[src/rtl/car_sensor_decoder.sv]
// Two-sensor car direction decoder: synchronizes and debounces the outer/inner photo-sensors,
// then walks a direction FSM that pulses enter, exit or seq_error for each completed pattern.
module car_sensor_decoder #(
    parameter int unsigned DEBOUNCE_CYCLES = 4
) (
    input  logic clk,
    input  logic reset,
    input  logic outer_raw,
    input  logic inner_raw,
    output logic outer_clean,
    output logic inner_clean,
    output logic enter,
    output logic exit,
    output logic seq_error
);

    localparam logic [7:0] LastCnt = 8'(DEBOUNCE_CYCLES - 1);

    typedef enum logic [2:0] {
        StIdle, StE1, StE2, StE3, StX1, StX2, StX3, StErr
    } state_e;

    // Bit 1 is the outer sensor, bit 0 the inner sensor throughout.
    logic [1:0]      sync1;
    logic [1:0]      sync2;
    logic [1:0]      clean;
    logic [1:0][7:0] cnt;

    state_e state_q, state_d;
    logic   enter_d, exit_d, seq_error_d;

    always_ff @(posedge clk or negedge reset) begin
        if (!reset) begin
            sync1 <= '0;
            sync2 <= '0;
            clean <= '0;
            cnt   <= '0;
        end else begin
            sync1 <= {outer_raw, inner_raw};
            sync2 <= sync1;
            for (int i = 0; i < 2; i++) begin
                if (sync2[i] != clean[i]) begin
                    if (cnt[i] == LastCnt) begin
                        clean[i] <= sync2[i];
                        cnt[i]   <= '0;
                    end else begin
                        cnt[i] <= cnt[i] + 8'd1;
                    end
                end else begin
                    cnt[i] <= '0;
                end
            end
        end
    end

    assign outer_clean = clean[1];
    assign inner_clean = clean[0];

    always_ff @(posedge clk or negedge reset) begin
        if (!reset) begin
            state_q   <= StIdle;
            enter     <= 1'b0;
            exit      <= 1'b0;
            seq_error <= 1'b0;
        end else begin
            state_q   <= state_d;
            enter     <= enter_d;
            exit      <= exit_d;
            seq_error <= seq_error_d;
        end
    end

    always_comb begin
        state_d = state_q;
        unique case (state_q)
            StIdle: unique case (clean)
                2'b10: state_d = StE1;
                2'b01: state_d = StX1;
                2'b11: state_d = StErr;
                default: state_d = StIdle;
            endcase
            StE1: unique case (clean)
                2'b11: state_d = StE2;
                2'b00: state_d = StIdle;
                2'b01: state_d = StErr;
                default: state_d = StE1;
            endcase
            StE2: unique case (clean)
                2'b01: state_d = StE3;
                2'b10: state_d = StE1;
                2'b00: state_d = StErr;
                default: state_d = StE2;
            endcase
            StE3: unique case (clean)
                2'b00: state_d = StIdle;
                2'b11: state_d = StE2;
                2'b10: state_d = StErr;
                default: state_d = StE3;
            endcase
            StX1: unique case (clean)
                2'b11: state_d = StX2;
                2'b00: state_d = StIdle;
                2'b10: state_d = StErr;
                default: state_d = StX1;
            endcase
            StX2: unique case (clean)
                2'b10: state_d = StX3;
                2'b01: state_d = StX1;
                2'b00: state_d = StErr;
                default: state_d = StX2;
            endcase
            StX3: unique case (clean)
                2'b00: state_d = StIdle;
                2'b11: state_d = StX2;
                2'b01: state_d = StErr;
                default: state_d = StX3;
            endcase
            default: state_d = (clean == 2'b00) ? StIdle : StErr;
        endcase
    end

    // Pulses fire only on completion or on entry into ERR; aborts and reversals stay silent.
    always_comb begin
        enter_d     = (state_q == StE3) && (clean == 2'b00);
        exit_d      = (state_q == StX3) && (clean == 2'b00);
        seq_error_d = (state_q != StErr) && (state_d == StErr);
    end

endmodule

[config.mk]
export PLATFORM = asap7
export DESIGN_NAME = car_sensor_decoder
export DESIGN_NICKNAME = d
export VERILOG_FILES = /design/src/rtl/car_sensor_decoder.sv
export SDC_FILE = /design/constraint.sdc
export NUM_CORES = 1
export LEC_CHECK = 0
export ABC_AREA = 0
export BUFFER_PORTS_ARGS = -buffer_cell BUFx3_ASAP7_75t_R
export CELL_PAD_IN_SITES_DETAIL_PLACEMENT = 1
export CELL_PAD_IN_SITES_GLOBAL_PLACEMENT = 1
export CORE_AREA = 1 1 8.2 8.4
export CORNER = WC
export CTS_CLUSTER_SIZE = 30
export DETAILED_ROUTE_END_ITERATION = 6
export DIE_AREA = 0 0 9.2 9.4
export PLACE_DENSITY = 0.75
export RECOVER_POWER = 50
export SETUP_SLACK_MARGIN = 30.0
export SYNTH_ARGS = -nofsm -noshare
export SYNTH_HDL_FRONTEND = slang
export SYNTH_SLANG_ARGS = --single-unit
[constraint.sdc]
# times in ps, capacitances in fF
create_clock -name clk -period 350 [get_ports clk]
set_clock_uncertainty 5 [all_clocks]
set_input_delay 52.5 -clock clk [delete_from_list [all_inputs] [get_ports clk]]
set_output_delay 52.5 -clock clk [all_outputs]
set_load 5 [all_outputs]
==> results.json, run 1 <==
{
  "num-fill-cells": 355,
  "critPathTopFamily": "simple AND/OR/NAND/NOR gates",
  "slowest_delay_ps": 109,
  "busiest_layer": "M3",
  "areaGrowthSynthToFinish_pct": 37.8,
  "worstMarginPinSlew_ps": 188,
  "drive_gt1_frac": 0.441,
  "avgSynthCellArea_um2": 0.158,
  "clk_transition_reported_paths_ps": 73,
  "drv_slew": 0,
  "drt-initial-drc-count": 31,
  "fmax_mhz": 2780,
  "grt_start_max_net_pins": 29,
  "place_congestion": 0.513,
  "use_m3": 0.131,
  "netlist_area_um2": 20.1,
  "min_path_type": "input pin to register",
  "tns_ps": -27.3,
  "cts_tree": "built",
  "reg2reg_slack_ps": -9,
  "fin_nets": 209,
  "grtUsagem4": 0.0112,
  "clock_path_buffers": 2,
  "synth_cell_types": 29,
  "setup_ws_ps": -9.49,
  "cp.required_ps": 406,
  "rsz0062_at_grt": "yes",
  "yosysSeqAreaShare": 0.528,
  "startpoint_type": "register",
  "setup_viol": 5,
  "io_pins": 9,
  "wl_per_cell_um": 1.50,
  "start_util": 0.387,
  "p_total_uw": 299,
  "clock_latency_ps": 77,
  "worst-path-buf-inv": 0,
  "cts_root_buf": "BUFx2",
  "ir_worst_vdd_mv": 2.93,
  "grt_pass1_wl_um": 616,
  "status": "finished, violations left",
  "cts_sinks": 28,
  "grt-ovfl-total": 0,
  "hold_viol_final": 0,
  "max_slew_margin": 0.412,
  "port_buffers": 8,
  "wl_um": 386,
  "finalNonFillerCells": 258,
  "antennaDiodeCount": 0,
  "yosysWarnings": 1,
  "dp_hpwl_um": 263,
  "leakage_uw": 0.293,
  "synthCells": 127,
  "dp_cells": 230,
  "die_h_um": 9.40,
  "firstDrtPassIters": 2,
  "grt_pass1_vias": 1407,
  "grtUsagem2": 0.110,
  "multi_input_area_um2": 9.03,
  "cp_max_fo": 3,
  "cellPowerDensity_nw_per_um2": 10800,
  "cap_violations": 0,
  "numCtsBuffers": 3,
  "grtUsageTotal": 0.0551,
  "drt-vias-per-instance": 5.60,
  "seq_area_um2": 10.6,
  "final.period_utilization": 1.03,
  "final_core_util": 0.533,
  "endpoint_kind": "register",
  "core-area_um2": 52.0,
  "worstPathArrival_ps": 416,
  "crit_chain": "OR5x2 > OR3x1 > XOR2x2 > AND2x4",
  "ys_ff_latch": 28,
  "place_ws_ps": -7.27,
  "placementRows": 27,
  "htreeDepth": 1,
  "critPathKind": "register to register",
  "vias": 1444,
  "ant_nets": 0,
  "die_x_um": 9.20,
  "drc": 0,
  "period_minus_slack_ps": 359,
  "crit_path_top_delay_cell": "DFFASRHQNx1",
  "die-area_um2": 86.5,
  "violations": "negative setup slack"
}
## registers in the layout, summed over array words and instances, names as in the netlist
register / count
clean: 2
cnt: 16
enter: 1
exit: 1
seq_error: 1
state_q: 3
sync1: 2
sync2: 2
## synth_stat cells
cell	count	area share
AOI21x1	1	0.0058
XNOR2x2	2	0.016
XOR2x2	6	0.048
AO22x1	1	0.0065
OR2x2	3	0.013
OAI21x1	3	0.017
OR2x4	1	0.0058
AND3x1	12	0.052
OR5x2	1	0.0065
NAND2x1	9	0.039
OR4x2	2	0.012
OR3x1	4	0.017
NOR2x1	4	0.017
AND2x4	2	0.014
INVx2	2	0.0058
AO32x1	1	0.0058
OA21x2	2	0.010
BUFx2	3	0.011
INVx1	10	0.022
BUFx3	1	0.0043
AO221x1	3	0.022
AND4x1	6	0.030
TIEHIx1	1	0.0022
DFFASRHQNx1	28	0.53
AND5x1	2	0.012
AND2x2	8	0.035
OR5x1	1	0.0058
AO21x1	7	0.030
OA211x2	1	0.0058
## through the flow
stage / hold slack (ps) / cell area [µm²]
finish: 8.97 / 27.7
global route: 4.20 / 27.7
CTS: 3.91 / 26.9
detailed placement: 52.3 / 24.6
global placement: 52.1 / 24.6
floorplan: 19.3 / 21.3
## area by class of cell
cell class | count | share of cell area
inverter | 12 | 0.0205
tie | 28 | 0.0442
multi-input combinational | 82 | 0.326
timing repair buffer | 50 | 0.156
clock buffer | 4 | 0.0142
tap | 54 | 0.0568
sequential | 28 | 0.383
## cell families after synthesis
logic type	synth area share
XOR/XNOR	0.0638
buffers and inverters	0.0428
flip-flops	0.528
other	0.00217
AND/OR/NAND/NOR	0.260
AO/OA/AOI/OAI	0.104
## worst reg2reg max path: stages, from the launching register on
cell and delay [ps]:
DFFASRHQNx1 109, OR5x2 96, OR3x1 54, XOR2x2 54, AND2x4 27
## per-layer routing
layer | vias to the layer above | wire (µm) | part of all wire
M5 | 0 | 4 | 0.010
M7 | - | 0 | 0
M4 | 5 | 17 | 0.044
M1 | 562 | - | -
M2 | 829 | 143 | 0.37
M6 | 0 | 0 | 0
M3 | 48 | 221 | 0.57
## final timing paths
check                          start        end  cells past startpoint
max                           cnt[9]    cnt[15]                      4
min                        inner_raw   sync1[0]                      3
max reg2reg                   cnt[9]    cnt[15]                      4
min reg2reg                 sync1[1]   sync2[1]                      1
max in group asynchronous      reset  seq_error                      3
min in group asynchronous      reset    cnt[14]                      3
## report_power, final
group	switching (µW)	leakage, µW	total, µW	internal [µW]
Combinational	83.1	0.227	176	92.7
Clock	21.8	0.00613	36.3	14.5
Sequential	10.3	0.0593	86.5	76.1
Total	115	0.293	299	183
## repair_timing
action,in CTS,in global routing
endpoints found under the setup margin,14,16
resized for setup,14,14
hold endpoints to repair,30,0
hold buffers,6,0
gates cloned,0,0
pin swaps,6,11
setup buffers,12,7
## placed cells by master (no fill, tap or decap), drive strengths merged, types with 6 or more instances in the layout
master,synthesis,routed
BUF,4,54
DFFASRHQN,28,28
TIEHI,1,28
AND3,12,12
INV,12,12
AND2,10,10
NAND2,9,9
AO21,7,7
XOR2,6,6
AND4,6,6
No activity file was read; power rests on OpenSTA's default activity.
==> inputs of run 2 (changes only) <==
--- a/config.mk
+++ b/config.mk
@@ -15,7 +15,6 @@
 export DETAILED_ROUTE_END_ITERATION = 6
 export DIE_AREA = 0 0 9.2 9.4
 export PLACE_DENSITY = 0.75
-export RECOVER_POWER = 50
 export SETUP_SLACK_MARGIN = 30.0
 export SYNTH_ARGS = -nofsm -noshare
 export SYNTH_HDL_FRONTEND = slang
==> results.json, run 2 (same netlist as run 1, synthesis figures left out) <==
{
  "core-area_um2": 52.0,
  "num-fill-cells": 358,
  "drc": 0,
  "status": "finished, violations left",
  "crit_path_top_delay_cell": "DFFASRHQNx1",
  "crit_start": "cnt[9]",
  "worstMarginPinSlew_ps": 188,
  "min_path_type": "input pin to register",
  "use_m3": 0.131,
  "clock_path_buffers": 2,
  "layout_common_cells": "28 x DFFASRHQNx1, 28 x TIEHIx1, 26 x BUFx2, 21 x BUFx3, 12 x AND3x1",
  "hold_viol_final": 0,
  "seq_area_um2": 10.6,
  "period_minus_slack_ps": 359,
  "place_ws_ps": -7.27,
  "cts_sinks": 28,
  "grt_pass1_vias": 1407,
  "p_comb_frac": 0.589,
  "busiest_layer": "M3",
  "drv_slew": 0,
  "reg.largest.list": "cnt x16, state_q x3",
  "die-area_um2": 86.5,
  "ant_nets": 0,
  "rsz0062_at_grt": "yes",
  "grtUsagem2": 0.110,
  "drt-vias-per-instance": 5.60,
  "port_buffers": 8,
  "max_slew_margin": 0.412,
  "clock_latency_ps": 77,
  "ir_worst_vdd_mv": 2.93,
  "cap_violations": 0,
  "switching_share": 0.385,
  "place_congestion": 0.513,
  "fmax_mhz": 2780,
  "tns_ps": -27.3,
  "leakage_uw": 0.294,
  "r2r-start": "cnt[9]",
  "numCtsBuffers": 3,
  "rr_worst_depth": 4,
  "cp_max_fo": 3,
  "holdPathStages": 3,
  "rr_endpoint": "cnt[15]",
  "fin_nets": 209,
  "pwr-share-seq": 0.289,
  "slowest_delay_ps": 109,
  "setup_viol": 5,
  "setup_ws_ps": -9.49,
  "io_pins": 9,
  "grt-ovfl-total": 0,
  "clkPwrFrac": 0.121,
  "cts_tree": "built",
  "start_util": 0.387,
  "cp-endpoint": "cnt[15]",
  "dp_hpwl_um": 263,
  "drt-initial-drc-count": 31,
  "grt_pass1_wl_um": 616,
  "reg2reg_slack_ps": -9,
  "hp-start": "inner_raw",
  "die_x_um": 9.20,
  "regMostFlops": "cnt",
  "placementRows": 27,
  "internal_power_uw": 183,
  "endpoint_kind": "register",
  "grtUsageTotal": 0.0551,
  "cts_root_buf": "BUFx2",
  "drive_gt1_frac": 0.441,
  "power.switching_uw": 115,
  "grt_start_max_net_pins": 29,
  "wl_um": 386,
  "crit_chain": "OR5x2 > OR3x1 > XOR2x2 > AND2x4",
  "antennaDiodeCount": 0,
  "clk_transition_reported_paths_ps": 73,
  "cellPowerDensity_nw_per_um2": 10800,
  "final.period_utilization": 1.03,
  "firstDrtPassIters": 2,
  "worstPathArrival_ps": 416,
  "multi_input_area_um2": 9.03,
  "grtUsagem4": 0.0112,
  "startpoint_type": "register",
  "wl_per_cell_um": 1.50,
  "violations": "negative setup slack",
  "vias": 1444,
  "critPathKind": "register to register",
  "die_h_um": 9.40,
  "areaGrowthSynthToFinish_pct": 38.0,
  "htreeDepth": 1,
  "largest_reg_flops": 16,
  "cp.required_ps": 406
}
-- run 2: worst min path at each step --
stage                     to  slack [ps]
floorplan           clean[0]          19
global placement    sync1[1]          52
detailed placement  sync1[1]          52
CTS                 sync1[1]           4
global route        sync1[1]           2
finish              sync1[0]           7
-- run 2: per-layer routing --
layer / vias up / routed length, µm
M3: 48 / 221
M6: 0 / 0
M7: - / 0
M1: 562 / -
M2: 829 / 142
M4: 5 / 17
M5: 0 / 4
-- run 2: worst max-delay path, delay by kind of cell, from the launching register on --
kind | cells | cell delay, ps
AND/OR/NAND/NOR | 3 | 176
flip-flops | 1 | 109
XOR/XNOR | 1 | 54
-- run 2: metrics by stage --
step | cell area (µm²) | hold WS (ps) | cells | power (µW) | utilization
6_report | 27.8 | 6.94 | 258 | 299 | 0.534
5_1_grt | 27.8 | 2.05 | 258 | 309 | 0.534
4_1_cts | 26.9 | 3.91 | 252 | 286 | 0.518
3_5_place_dp | 24.6 | 52.3 | 230 | 231 | 0.473
3_3_place_gp | 24.6 | 52.1 | 230 | 227 | 0.473
2_1_floorplan | 21.3 | 19.3 | 154 | 202 | -
-- run 2: power groups by stage --
stage          combinational [µW]  sequential [µW]  clock, µW
6_report                      176             86.5       36.3
4_1_cts                       164             86.2       36.6
2_1_floorplan                 113             89.4          0
5_1_grt                       184             87.5       38.3
3_3_place_gp                  136             91.5          0
3_5_place_dp                  139             92.4          0
-- run 2: area by class of cell --
cell class / count / area share
tie: 28 / 0.0441
multi-input combinational: 82 / 0.325
sequential: 28 / 0.382
clock buffer: 4 / 0.0142
tap: 54 / 0.0567
timing repair buffer: 50 / 0.157
inverter: 12 / 0.0205
-- run 2: timing repair --
action | 4_1_cts | 5_1_grt
pin swaps | 6 | 11
hold buffers | 6 | 0
setup endpoints to repair | 14 | 16
endpoints found under the hold margin | 30 | 0
setup buffers | 12 | 7
gates resized for setup | 14 | 14
==> inputs of run 3 (changes only) <==
--- a/config.mk
+++ b/config.mk
@@ -11,6 +11,8 @@
 export CELL_PAD_IN_SITES_GLOBAL_PLACEMENT = 1
 export CORE_AREA = 1 1 8.2 8.4
 export CORNER = WC
+export CTS_BUF_LIST = BUFx8_ASAP7_75t_R BUFx16f_ASAP7_75t_R
+export CTS_CLUSTER_DIAMETER = 5
 export CTS_CLUSTER_SIZE = 30
 export DETAILED_ROUTE_END_ITERATION = 6
 export DIE_AREA = 0 0 9.2 9.4
==> results.json, run 3 (same netlist as run 1, synthesis figures left out) <==
{
  "io_pins": 9,
  "die_h_um": 9.40,
  "grt-ovfl-total": 0,
  "fmax_mhz": 2770,
  "areaGrowthSynthToFinish_pct": 40.1,
  "wl_per_cell_um": 1.52,
  "endpoint_kind": "register",
  "route.m3.wl_um": 219,
  "wl_um": 396,
  "cts_tree": "built",
  "layout_common_cells": "28 x DFFASRHQNx1, 28 x TIEHIx1, 28 x BUFx2, 18 x BUFx3, 12 x AND3x1",
  "clk_transition_reported_paths_ps": 27,
  "cp.required_ps": 384,
  "drive_gt1_frac": 0.442,
  "status": "finished, violations left",
  "hp-start": "inner_raw",
  "worstMarginPinSlew_ps": 131,
  "startpoint_type": "register",
  "ir_worst_vdd_mv": 2.34,
  "cellPowerDensity_nw_per_um2": 11000,
  "tns_ps": -24.1,
  "clock_path_buffers": 2,
  "place_ws_ps": -7.27,
  "drv_slew": 0,
  "rr_endpoint": "cnt[15]",
  "largest_reg_flops": 16,
  "regMostFlops": "cnt",
  "p_total_uw": 309,
  "reg.largest.list": "cnt x16, state_q x3",
  "core-area_um2": 52.0,
  "design_area_um2": 28.2,
  "ant_nets": 0,
  "place_congestion": 0.513,
  "final_core_util": 0.542,
  "cts_root_buf": "BUFx8",
  "dp_hpwl_um": 263,
  "grt_pass1_wl_um": 632,
  "leakage_uw": 0.306,
  "holdPathStages": 2,
  "wl_m4_um": 16,
  "htreeDepth": 1,
  "final.period_utilization": 1.03,
  "wl_m2_um": 152,
  "min_path_type": "input pin to register",
  "setup_ws_ps": -11.1,
  "cp_max_fo": 3,
  "fin_nets": 211,
  "hold_viol_final": 0,
  "rsz0062_at_grt": "yes",
  "port_buffers": 8,
  "grt_pass1_vias": 1446,
  "cts_sinks": 28,
  "post_dp_cell_area_um2": 24.6,
  "hold_end": "sync1[0]",
  "worstPathArrival_ps": 395,
  "numCtsBuffers": 3,
  "setup_viol": 3,
  "drt-initial-drc-count": 33,
  "vias": 1456,
  "violations": "negative setup slack",
  "die_x_um": 9.20,
  "rr_worst_depth": 4,
  "start_util": 0.387,
  "max_slew_margin": 0.590,
  "clock_latency_ps": 66,
  "grtUsageTotal": 0.0565,
  "period_minus_slack_ps": 361,
  "firstDrtPassIters": 2,
  "antennaDiodeCount": 0,
  "cap_violations": 0,
  "critPathKind": "register to register",
  "grt_start_max_net_pins": 29,
  "placementRows": 27,
  "drc": 0,
  "drt-vias-per-instance": 5.60,
  "r2r-start": "cnt[8]",
  "die-area_um2": 86.5,
  "reg2reg_slack_ps": -11
}
## run 3: final cells by class
cell class / count / area (µm²)
Tie cell: 28 / 1.22
Timing Repair Buffer: 52 / 4.49
Sequential cell: 28 / 10.6
Tap cell: 54 / 1.57
Inverter: 12 / 0.569
Fill cell: 350 / 23.8
Clock buffer: 4 / 0.700
Multi-Input combinational cell: 82 / 9.01
## run 3: how the worst max path moves through the flow
stage / end / startpoint / cells after the start
after floorplan: cnt[15] / cnt[9] / 4
after global placement: cnt[15] / cnt[12] / 4
after detailed placement: cnt[15] / cnt[12] / 4
after CTS: cnt[15] / cnt[12] / 4
after global routing: cnt[15] / cnt[8] / 4
final: cnt[15] / cnt[8] / 4
## run 3: stage by stage
stage	std cells	hold WS [ps]
6_report	260	3.41
5_1_grt	260	2.08
4_1_cts	251	3.17
3_5_place_dp	230	52.3
3_3_place_gp	230	52.1
2_1_floorplan	154	19.3
## run 3: timing repair
item                                    4_1_cts  5_1_grt
gates resized for setup                      11       10
hold buffers                                  3        0
endpoints found under the setup margin       11       17
pin swaps                                     8       11
endpoints found under the hold margin        30        0
setup buffers                                14       10
## run 3: worst max-delay path: stages (launching register included)
cell and delay [ps]:
DFFASRHQNx1 95, OR5x2 97, OR3x1 56, XOR2x2 54
AND2x4 27
## run 3: power breakdown
| part | switching (µW) | internal [µW] |
|---|---|---|
| Combinational | 79.1 | 88.3 |
| Clock | 22.8 | 30.4 |
| Sequential | 11.8 | 76.6 |
## run 3: per-layer routing
| layer | global-route usage | vias up | part of all wire |
|---|---|---|---|
| M7 | 0 | - | 0 |
| M6 | 0 | 0 | 0 |
| M5 | 0.0164 | 0 | 0.018 |
| M4 | 0.0112 | 9 | 0.040 |
| M3 | 0.136 | 43 | 0.55 |
| M2 | 0.108 | 838 | 0.38 |
| M1 | - | 566 | - |
